==> config.mk <==
export PLATFORM = asap7
export DESIGN_NAME = fifo_drain_flat
export DESIGN_NICKNAME = d
export VERILOG_FILES = /design/src/rtl/fifo_drain_pkg.sv /design/src/rtl/fifo_drain_if.sv /design/src/rtl/fifo_drain_buf.sv /design/src/rtl/fifo_drain.sv /design/src/flat_wrapper.sv
export SDC_FILE = /design/constraint.sdc
export NUM_CORES = 1
export LEC_CHECK = 0
export BUFFER_PORTS_ARGS = -buffer_cell BUFx2_ASAP7_75t_R
export CAP_MARGIN = 20
export CORE_UTILIZATION = 55
export CORNER = TC
export DETAILED_ROUTE_END_ITERATION = 7
export PLACE_DENSITY = 0.81
export SKIP_CTS_REPAIR_TIMING = 1
export SYNTH_ARGS = -nofsm -noshare
export SYNTH_HDL_FRONTEND = slang
export SYNTH_SLANG_ARGS = --single-unit
==> constraint.sdc <==
# times in ps, capacitances in fF
create_clock -name clk -period 290 [get_ports clk]
set_input_delay 29 -clock clk [delete_from_list [all_inputs] [get_ports clk]]
set_output_delay 29 -clock clk [all_outputs]
set_load 1 [all_outputs]
==> src/rtl/fifo_drain_pkg.sv <==
// fifo_drain_pkg: shared sizes, types and pointer helper for the FIFO drain controller
package fifo_drain_pkg;
    localparam int BUF_DEPTH = 3;
    typedef logic [1:0] buf_ptr_t;
    typedef logic [1:0] buf_cnt_t;
    function automatic buf_ptr_t ptr_inc(input buf_ptr_t p);
        return (p == buf_ptr_t'(BUF_DEPTH - 1)) ? '0 : p + 2'd1;
    endfunction
endpackage

==> src/rtl/fifo_drain_if.sv <==
// fifo_drain_if: FIFO read port plus valid/ready output stream of the drain controller
interface fifo_drain_if #(parameter int WIDTH = 16);
    logic             fifo_empty;
    logic             fifo_read;
    logic [WIDTH-1:0] fifo_data_out;
    logic [WIDTH-1:0] out_data;
    logic             out_valid;
    logic             out_ready;
    logic             out_last;
    modport master(input fifo_empty, fifo_data_out, out_ready, output fifo_read, out_data, out_valid, out_last);
    modport slave(output fifo_empty, fifo_data_out, out_ready, input fifo_read, out_data, out_valid, out_last);
endinterface

==> src/rtl/fifo_drain_buf.sv <==
// drain_buf: 3-entry circular skid store absorbing FIFO read latency under backpressure
module drain_buf
    import fifo_drain_pkg::*;
#(
    parameter int WIDTH = 16
) (
    input  logic             clk,
    input  logic             rst,
    input  logic             push,
    input  logic [WIDTH-1:0] push_data,
    input  logic             pop,
    output logic [WIDTH-1:0] rd_data,
    output buf_cnt_t         cnt
);
    logic [WIDTH-1:0] mem [BUF_DEPTH];
    buf_ptr_t head, tail;
    assign rd_data = mem[head];
    // storage, pointers and occupancy; simultaneous push and pop leave cnt unchanged
    always_ff @(posedge clk) begin
        if (rst) begin
            head <= '0;
            tail <= '0;
            cnt  <= '0;
            for (int i = 0; i < BUF_DEPTH; i++) mem[i] <= '0;
        end else begin
            if (push) begin
                mem[tail] <= push_data;
                tail      <= ptr_inc(tail);
            end
            if (pop) head <= ptr_inc(head);
            cnt <= cnt + buf_cnt_t'(push) - buf_cnt_t'(pop);
        end
    end
endmodule

==> src/rtl/fifo_drain.sv <==
// fifo_drain: drains a registered-read FIFO into a packetised valid/ready stream
module fifo_drain
    import fifo_drain_pkg::*;
#(
    parameter int WIDTH   = 16,
    parameter int PKT_LEN = 4
) (
    input  logic         clk,
    input  logic         rst,
    input  logic         drain_en,
    output logic [7:0]   pkt_cnt,
    fifo_drain_if.master bus
);
    logic     infl;
    logic     pop;
    logic     at_last;
    logic [7:0] widx;
    buf_cnt_t buf_cnt;
    assign bus.fifo_read = !rst && drain_en && !bus.fifo_empty && (3'(buf_cnt) + 3'(infl) < 3'(BUF_DEPTH));
    assign bus.out_valid = buf_cnt != '0;
    assign pop           = bus.out_valid && bus.out_ready;
    assign at_last       = widx == 8'(PKT_LEN - 1);
    assign bus.out_last  = bus.out_valid && at_last;
    drain_buf #(.WIDTH(WIDTH)) u_buf (
        .clk(clk),
        .rst(rst),
        .push(infl),
        .push_data(bus.fifo_data_out),
        .pop(pop),
        .rd_data(bus.out_data),
        .cnt(buf_cnt)
    );
    // in-flight read flag, word-in-packet index and completed packet counter
    always_ff @(posedge clk) begin
        if (rst) begin
            infl    <= 1'b0;
            widx    <= '0;
            pkt_cnt <= '0;
        end else begin
            infl <= bus.fifo_read;
            if (pop) widx <= at_last ? '0 : widx + 8'd1;
            if (pop && at_last) pkt_cnt <= pkt_cnt + 8'd1;
        end
    end
endmodule
==> src/flat_wrapper.sv <==
// flat-port wrapper written by rule: the top's interface ports become plain ports
module fifo_drain_flat import fifo_drain_pkg::*;
#(
    parameter int WIDTH   = 16,
    parameter int PKT_LEN = 4
)
  (clk, rst, drain_en, pkt_cnt, bus_fifo_empty, bus_fifo_data_out, bus_out_ready, bus_fifo_read, bus_out_data, bus_out_valid, bus_out_last);
  fifo_drain_if #(.WIDTH(WIDTH)) bus_i ();
  input  logic clk;
  input  logic rst;
  input  logic drain_en;
  output logic [7:0] pkt_cnt;
  input wire logic [$bits(bus_i.fifo_empty)-1:0] bus_fifo_empty;
  input wire logic [$bits(bus_i.fifo_data_out)-1:0] bus_fifo_data_out;
  input wire logic [$bits(bus_i.out_ready)-1:0] bus_out_ready;
  output wire logic [$bits(bus_i.fifo_read)-1:0] bus_fifo_read;
  output wire logic [$bits(bus_i.out_data)-1:0] bus_out_data;
  output wire logic [$bits(bus_i.out_valid)-1:0] bus_out_valid;
  output wire logic [$bits(bus_i.out_last)-1:0] bus_out_last;
  assign bus_i.fifo_empty = bus_fifo_empty;
  assign bus_i.fifo_data_out = bus_fifo_data_out;
  assign bus_i.out_ready = bus_out_ready;
  assign bus_fifo_read = bus_i.fifo_read;
  assign bus_out_data = bus_i.out_data;
  assign bus_out_valid = bus_i.out_valid;
  assign bus_out_last = bus_i.out_last;
  fifo_drain #(.WIDTH(WIDTH), .PKT_LEN(PKT_LEN)) u_core (.clk(clk), .rst(rst), .drain_en(drain_en), .pkt_cnt(pkt_cnt), .bus(bus_i));
endmodule
==> results.py, run 1 <==
metrics = {
    "setup_path": {
        "critical_path_class": "reg -> out",
        "cp-end-kind": "primary output",
        "cp.arrival_ps": 278,
        "r2r_slack_ps": 41,
        "cp_num_buf_inv": 3,
        "slowest_stage": "DFFHQNx2",
        "cp_slowest_stage_delay_ps": 70,
        "crit_required_ps": 261,
        "crit_chain": "BUFx4f > BUFx12f > NAND2x1 > OA211x2 > AO21x1 > BUFx2",
        "cp_top_family": "flip-flops",
        "worstPathMaxFanout": 21,
        "startpoint_type": "flop",
    },
    "clock_network": {
        "cts_max_path_buffers": 2,
        "h-tree-depth": 3,
        "cts_buffers": 9,
        "cts_num_sinks": 89,
        "cts.clk_slew.worst_paths_ps": 45,
        "clk_latency_ps": 68,
        "cts_tree": "built",
        "cts_root_buf": "BUFx2",
    },
    "run_status": {
        "violations": "setup timing",
        "status": "complete, but fails checks",
    },
    "timing": {
        "rsz0062_at_grt": "yes",
        "max_slew_margin_pct": 59.32,
        "slew_violations": 0,
        "period_needed_ps": 306.5,
        "finClkSkew_ps": 6.834,
        "setup_violations": 16,
        "period_share_pct": 105.7,
        "finalHoldViolCount": 0,
        "max_freq_ghz": 3.263,
        "holdWs_ps": 7.521,
        "worst_pin_slew_ps": 130.2,
        "setup_ws_ps": -16.51,
    },
    "route": {
        "vias_per_cell": 6.626,
        "vias": 4287,
        "ant_nets": 0,
        "drc_errors": 0,
        "wl_um": 1031,
        "wire_per_inst_um": 1.594,
        "first_iter_violations": 79,
        "first_pass_iters": 4,
    },
    "finish": {
        "area_growth_pct": 18.20,
        "antenna_cells": 0,
        "layout_common_cells": "92 x BUFx2, 87 x DFFHQNx1, 69 x OA21x2",
        "final_area_um2": 72.54,
        "layout-drive-gt1-share_pct": 43.08,
        "nets": 587,
        "fillers": 510,
        "mostFrequentLayoutCell": "BUFx2",
    },
    "floorplan": {
        "initial_utilization_pct": 56.80,
        "num_rows": 38,
        "die_x_um": 12.56,
        "die_h_um": 12.56,
        "die_area_um2": 157.8,
        "io_pins": 48,
        "coreArea_um2": 108.0,
    },
    "logic_synthesis": {
        "ys_warn_count": 1,
        "netlist_instances": 473,
        "synth_area_um2": 61.37,
        "syn_nets": 494,
        "synth_top_area_share_pct": 42.29,
        "synth-seq-cells": 89,
        "synth_top_area_cell": "DFFHQNx1",
        "avgSynthCellArea_um2": 0.1297,
        "ys_seq_area_share_pct": 42.29,
        "synthTopCellsByArea": "DFFHQNx1 42%, OA21x2 11%, OAI21x1 9.7%",
        "synth_cell_types": 30,
    },
    "power_and_ir_drop": {
        "p_total_uw": 706.7,
        "irDropWorstVdd_mv": 5.256,
        "power.density_nw_per_um2": 9743,
        "p_leak_nw": 75.46,
    },
    "place": {
        "place_ws_ps": 47.80,
        "dpl_cell_area_um2": 65.80,
        "portBuffers": 47,
        "finalWeightedCongestion": 0.5255,
        "dpl.hpwl_um": 704.6,
    },
    "global_routing": {
        "track_usage_pct": 7.851,
        "grt_pass1_vias": 3817,
        "grt_max_degree": 34,
        "grt-ovfl-total": 0,
        "grt_pass1_wl_um": 1674,
    },
    "run": {
        "maxCapViolations": 0,
    },
    "worst_hold_path": {
        "hold_class": "in -> reg",
    },
}
-- stage by stage --
step	utilization (%)	cells	setup TNS, ps
6_report	67.14	647	-216.7
5_1_grt	67.14	647	-412.0
4_1_cts	62.75	593	-488.9
3_5_place_dp	60.90	577	0
3_3_place_gp	60.90	577	0
2_1_floorplan	-	473	0
-- synthesized netlist by cell type, drive strengths merged --
| cell type | n |
|---|---|
| DFFHQN | 89 |
| OA21 | 69 |
| INV | 53 |
| OAI21 | 51 |
| AO21 | 42 |
| NAND2 | 36 |
| BUF | 35 |
| NOR2 | 22 |
| OA211 | 17 |
| AND3 | 11 |
| AND2 | 10 |
| AND4 | 7 |
| OR4 | 7 |
| OR3 | 6 |
| AND5 | 4 |
| XNOR2 | 3 |
| XOR2 | 3 |
| AOI21 | 2 |
| NAND3 | 2 |
| OR5 | 2 |
| NOR3 | 1 |
| OR2 | 1 |
-- registers in the layout (all words and copies together), names as in the netlist, named ones only --
signal and count:
u_core.pkt_cnt 8, u_core.u_buf.cnt 2, u_core.u_buf.head 2, u_core.infl 1, u_core.u_buf.tail 2, u_core.u_buf.mem 64
u_core.widx 8
-- kinds of logic after synthesis --
| kind of cell | count (synthesis) | synth area share (%) |
|---|---|---|
| buffers and inverters | 88 | 8.434 |
| xor gates and xnor gates | 6 | 1.568 |
| DFF | 89 | 42.29 |
| AOI/OAI and AO/OA | 181 | 30.79 |
| and+or+nand+nor | 109 | 16.92 |
-- report_power, final --
group / switching, mW / internal (mW)
logic: 0.0392 / 0.0441
clock network: 0.128 / 0.115
registers: 0.00851 / 0.372
total: 0.175 / 0.531
-- final cells by class --
class	instances	area, um2	area share, %
clock buffers	13	1.706	2.352
clock inverters	3	0.2916	0.4020
inverters	53	2.391	3.296
multi-input cells	296	30.37	41.87
flip-flops and latches	89	25.98	35.82
well taps	76	2.216	3.055
repair buffers	117	9.579	13.21
-- routing by layer --
layer	up-vias	track usage (%)	share of wire, %	wire (um)
M7	-	0	0	0
M5	0	2.697	3.1	32
M2	2282	17.23	39	398
M3	185	16.05	51	526
M4	36	2.268	7.1	73
M6	0	0	0	0
M1	1784	-	-	-
-- final timing paths --
path | startpoint | end | depth (start not counted)
hold / removal | bus_fifo_empty | u_core.infl$_SDFF_PP0_ | 5
hold reg to reg | u_core.u_buf.mem[3][14]$_DFFE_PP_ | u_core.u_buf.mem[3][14]$_DFFE_PP_ | 2
setup / recovery | flop | bus_out_data[10] | 6
setup reg to reg | u_core.u_buf.tail[0]$_SDFFE_PP0P_ | u_core.u_buf.mem[2][10]$_SDFFCE_PN0P_ | 5
-- worst min-delay path: stages --
cell    delay (ps)
BUFx2           13
BUFx2           15
INVx1            7
AND4x1          16
BUFx2           17
Note: power is estimated with default switching activity, not from simulation.
==> run 2: changes to the inputs <==
--- a/config.mk
+++ b/config.mk
@@ -7,10 +7,12 @@
 export LEC_CHECK = 0
 export BUFFER_PORTS_ARGS = -buffer_cell BUFx2_ASAP7_75t_R
 export CAP_MARGIN = 20
-export CORE_UTILIZATION = 55
+export CELL_PAD_IN_SITES_DETAIL_PLACEMENT = 2
+export CELL_PAD_IN_SITES_GLOBAL_PLACEMENT = 2
+export CORE_UTILIZATION = 39
 export CORNER = TC
 export DETAILED_ROUTE_END_ITERATION = 7
-export PLACE_DENSITY = 0.81
+export PLACE_DENSITY = 0.85
 export SKIP_CTS_REPAIR_TIMING = 1
 export SYNTH_ARGS = -nofsm -noshare
 export SYNTH_HDL_FRONTEND = slang
==> results.py, run 2 (synthesis gave the netlist of run 1 again) <==
metrics = {
    "timing": {
        "setup_tns_ps": -60.40,
        "finalHoldViolCount": 0,
        "holdWs_ps": 5.104,
        "worst_pin_slew_ps": 214.9,
        "max_slew_margin_pct": 32.84,
        "period_needed_ps": 299.0,
        "setup_violations": 12,
        "setup_ws_ps": -8.954,
        "rsz0062_at_grt": "yes",
        "finClkSkew_ps": 5.524,
        "max_freq_ghz": 3.345,
        "slew_violations": 0,
        "period_share_pct": 103.1,
    },
    "route": {
        "wl_m2_um": 503,
        "vias": 4253,
        "wire_per_inst_um": 1.980,
        "m4_length_um": 62,
        "wl_m3_um": 662,
        "ant_nets": 0,
        "first_iter_violations": 73,
        "wl_um": 1263,
        "vias_per_cell": 6.666,
        "drc_errors": 0,
        "first_pass_iters": 4,
    },
    "finish": {
        "final_area_um2": 70.82,
        "antenna_cells": 0,
        "reg.largest.list": "u_core.u_buf.mem (64), u_core.pkt_cnt (8), u_core.widx (8)",
        "fin_util_pct": 45.71,
        "largest_reg_flops": 64,
        "area_growth_pct": 15.40,
        "mostFrequentLayoutCell": "DFFHQNx1",
        "fillers": 1031,
        "layout_common_cells": "87 x DFFHQNx1, 77 x BUFx2, 69 x OA21x2",
        "regMostFlops": "u_core.u_buf.mem",
        "layout-drive-gt1-share_pct": 40.11,
        "nets": 562,
    },
    "power_and_ir_drop": {
        "p_leak_nw": 71.39,
        "irDropWorstVdd_mv": 3.721,
        "power.density_nw_per_um2": 10070,
    },
    "clock_network": {
        "cts_num_sinks": 89,
        "clk_latency_ps": 67,
        "cts_max_path_buffers": 2,
        "cts_buffers": 9,
        "cts_tree": "built",
        "cts_root_buf": "BUFx4",
        "h-tree-depth": 3,
        "cts.clk_slew.worst_paths_ps": 29,
    },
    "setup_path": {
        "r2r_slack_ps": 42,
        "crit_chain": "BUFx16f > NAND2x1 > OA211x2 > AO21x1 > BUFx2",
        "crit_required_ps": 261,
        "startpoint_type": "flop",
        "cp.arrival_ps": 270,
        "critical_path_class": "reg -> out",
        "cp_num_buf_inv": 2,
        "worstPathMaxFanout": 44,
        "worst-r2r-cell-count": 4,
        "reg2reg_from": "u_core.infl$_SDFF_PP0_",
        "r2r-end": "u_core.u_buf.mem[2][11]$_SDFFCE_PN0P_",
        "slowest_stage": "DFFHQNx2",
        "cp-end-kind": "primary output",
        "cp_slowest_stage_delay_ps": 70,
        "cp_top_family": "flip-flops",
    },
    "global_routing": {
        "grt_max_degree": 52,
        "grt_pass1_wl_um": 1970,
        "grt_pass1_vias": 4177,
        "track_usage_pct": 7.333,
        "grt-ovfl-total": 0,
    },
    "floorplan": {
        "initial_utilization_pct": 39.61,
        "die_area_um2": 211.5,
        "num_rows": 46,
        "coreArea_um2": 154.9,
        "die_x_um": 14.54,
        "die_h_um": 14.54,
        "io_pins": 48,
    },
    "place": {
        "finalWeightedCongestion": 0.5072,
        "dpl.hpwl_um": 821.1,
        "place_ws_ps": 43.91,
        "dpl_cell_area_um2": 65.77,
        "portBuffers": 47,
    },
    "run": {
        "maxCapViolations": 0,
    },
    "worst_hold_path": {
        "hold_class": "in -> reg",
        "worstHoldStart": "bus_fifo_data_out[10]",
        "hold-path-endpoint": "u_core.u_buf.mem[1][10]$_SDFFCE_PN0P_",
        "worstHoldPathCells": 3,
    },
    "run_status": {
        "violations": "setup timing",
        "status": "complete, but fails checks",
    },
}
run 2: power breakdown:
| part | internal [mW] | leakage (nW) | total, mW | switching [mW] |
|---|---|---|---|---|
| combinational | 0.0405 | 49.0 | 0.0796 | 0.0391 |
| clock | 0.124 | 2.64 | 0.251 | 0.127 |
| sequential | 0.374 | 19.8 | 0.382 | 0.00891 |
| total | 0.538 | 71.4 | 0.713 | 0.175 |
run 2: worst max-delay path by stage:
stage	start	to	cells past startpoint
detailed placement	u_core.u_buf.cnt[0]$_SDFF_PP0_	u_core.pkt_cnt[7]$_SDFFE_PP0P_	5
global route	flop	bus_out_data[9]	5
global placement	u_core.u_buf.cnt[0]$_SDFF_PP0_	u_core.pkt_cnt[7]$_SDFFE_PP0P_	5
floorplan	u_core.u_buf.cnt[0]$_SDFF_PP0_	u_core.pkt_cnt[7]$_SDFFE_PP0P_	6
finish	flop	bus_out_data[12]	5
CTS	flop	bus_out_data[4]	4
run 2: per-layer routing:
| metal | part of all wire (%) | track usage (%) |
|---|---|---|
| M2 | 40 | 15.29 |
| M3 | 52 | 15.34 |
| M4 | 4.9 | 2.404 |
| M5 | 2.8 | 2.506 |
| M6 | 0 | 0 |
| M7 | 0 | 0 |
run 2: layout make-up:
type	count	area, um2	area share [%]
clock buffers	14	1.866	2.635
clock inverters	2	0.1750	0.2471
inverters	53	2.391	3.377
multi-input cells	296	30.25	42.72
flip-flops and latches	89	25.98	36.69
well taps	92	2.683	3.788
repair buffers	92	7.465	10.54
run 2: metrics by stage:
step	total power, mW	std cells
final	0.7134	638
after global routing	0.7341	638
after CTS	0.7095	602
after detailed placement	0.4703	586
after global placement	0.4682	586
after floorplan	0.4511	473
run 2: tightest hold or removal path, cell delays in order:
cell	delay, ps
BUFx2	15
BUFx2	21
OA21x2	24
==> run 3: changes to the inputs <==
--- a/config.mk
+++ b/config.mk
@@ -12,7 +12,7 @@
 export CORE_UTILIZATION = 39
 export CORNER = TC
 export DETAILED_ROUTE_END_ITERATION = 7
-export PLACE_DENSITY = 0.85
+export PLACE_DENSITY = 0.79
 export SKIP_CTS_REPAIR_TIMING = 1
 export SYNTH_ARGS = -nofsm -noshare
 export SYNTH_HDL_FRONTEND = slang
==> results.py, run 3 (synthesis gave the netlist of run 1 again) <==
metrics = {
    "power_and_ir_drop": {
        "power.density_nw_per_um2": 9447,
        "p_leak_nw": 76.04,
        "irDropWorstVdd_mv": 2.545,
        "p_total_uw": 682.9,
    },
    "finish": {
        "largest_reg_flops": 64,
        "final_area_um2": 72.29,
        "area_growth_pct": 17.80,
        "antenna_cells": 0,
        "mostFrequentLayoutCell": "DFFHQNx1",
        "regMostFlops": "u_core.u_buf.mem",
        "layout-drive-gt1-share_pct": 41.80,
        "nets": 571,
        "reg.largest.list": "u_core.u_buf.mem (64), u_core.pkt_cnt (8), u_core.widx (8)",
        "layout_common_cells": "87 x DFFHQNx1, 69 x OA21x2, 62 x BUFx2",
    },
    "route": {
        "first_pass_iters": 3,
        "vias_per_cell": 6.580,
        "ant_nets": 0,
        "first_iter_violations": 61,
        "dr.max_layer_used": "M5",
        "wire_per_inst_um": 1.995,
        "wl_m3_um": 654,
        "wl_m2_um": 541,
        "m4_length_um": 57,
        "drc_errors": 0,
        "vias": 4257,
        "wl_um": 1291,
    },
    "place": {
        "dpl_cell_area_um2": 66.21,
        "finalWeightedCongestion": 0.5069,
        "portBuffers": 47,
        "place_ws_ps": 44.94,
        "dpl.hpwl_um": 843.1,
    },
    "clock_network": {
        "h-tree-depth": 3,
        "cts_root_buf": "BUFx4",
        "cts.clk_slew.worst_paths_ps": 26,
        "cts_tree": "built",
        "cts_buffers": 9,
        "cts_max_path_buffers": 2,
        "cts_num_sinks": 89,
        "clk_latency_ps": 64,
    },
    "timing": {
        "slew_violations": 0,
        "rsz0062_at_grt": "yes",
        "finalHoldViolCount": 0,
        "setup_ws_ps": -15.58,
        "finClkSkew_ps": 3.999,
        "period_needed_ps": 305.6,
        "setup_tns_ps": -189.2,
        "max_freq_ghz": 3.272,
        "period_share_pct": 105.4,
        "worst_pin_slew_ps": 96.33,
        "max_slew_margin_pct": 69.90,
        "holdWs_ps": 4.055,
        "setup_violations": 15,
    },
    "setup_path": {
        "worstPathMaxFanout": 6,
        "cp.arrival_ps": 277,
        "slowest_stage": "DFFHQNx2",
        "startpoint_type": "flop",
        "crit_chain": "BUFx6f > BUFx10 > NAND2x1 > OA211x2 > AO21x1 > BUFx2",
        "cp_slowest_stage_delay_ps": 71,
        "cp-end-kind": "primary output",
        "critical_path_class": "reg -> out",
        "crit_required_ps": 261,
    },
    "floorplan": {
        "num_rows": 46,
        "die_h_um": 14.54,
        "coreArea_um2": 154.9,
        "die_area_um2": 211.5,
        "initial_utilization_pct": 39.61,
        "die_x_um": 14.54,
        "io_pins": 48,
    },
    "run_status": {
        "violations": "setup timing",
        "status": "complete, but fails checks",
    },
    "run": {
        "maxCapViolations": 0,
    },
    "global_routing": {
        "grt-ovfl-total": 0,
        "track_usage_pct": 7.180,
        "grt_pass1_wl_um": 1964,
        "grt_pass1_vias": 4198,
        "grt_max_degree": 41,
    },
    "worst_hold_path": {
        "hold_class": "in -> reg",
    },
}
run 3: cell types whose count changed in the layout (fill, tap and decap cells not counted), moves of 2 or more:
cell,before,now
BUFx10,1,4
INVx3,1,3
BUFx2,77,62
BUFx3,10,30
NAND2x2,0,4
NAND2x1,36,32
run 3: worst paths after layout:
| check | from | to | slack (ps) | cells after the start |
|---|---|---|---|---|
| max reg2reg | u_core.u_buf.cnt[0]$_SDFF_PP0_ | u_core.pkt_cnt[7]$_SDFFE_PP0P_ | 45 | 6 |
| min reg2reg | u_core.u_buf.mem[3][8]$_DFFE_PP_ | u_core.u_buf.mem[3][8]$_DFFE_PP_ | 65 | 2 |
| min | bus_out_ready | u_core.u_buf.cnt[1]$_SDFF_PP0_ | 4 | 3 |
| max | flop | bus_out_data[12] | -16 | 6 |
run 3: cell type report:
type | instances | area (um2)
clock inverters | 2 | 0.1458
multi-input cells | 296 | 30.49
clock buffers | 14 | 1.545
flip-flops and latches | 89 | 25.98
well taps | 92 | 2.683
repair buffers | 101 | 9.040
fillers | 996 | 82.64
inverters | 53 | 2.406
run 3: layer usage:
| layer | up-vias | track usage (%) |
|---|---|---|
| M7 | - | 0 |
| M6 | 0 | 0 |
| M5 | 0 | 2.682 |
| M4 | 34 | 1.934 |
| M3 | 113 | 14.69 |
| M2 | 2358 | 15.56 |
| M1 | 1752 | - |
run 3: through the flow:
step           std cells  util, %
2_1_floorplan        473        -
3_3_place_gp         591    42.73
3_5_place_dp         591    42.73
4_1_cts              607    43.83
5_1_grt              647    46.66
6_report             647    46.66
run 3: critical path: cells and delay by family, from the launching register on:
family | cells | cell delay (ps)
compound gates | 2 | 58
flops | 1 | 71
simple gates | 1 | 8
buf+inv | 3 | 73
run 3: power breakdown:
part / internal (mW) / switching, mW
registers: 0.374 / 0.00909
logic: 0.0430 / 0.0393
clock network: 0.0976 / 0.120
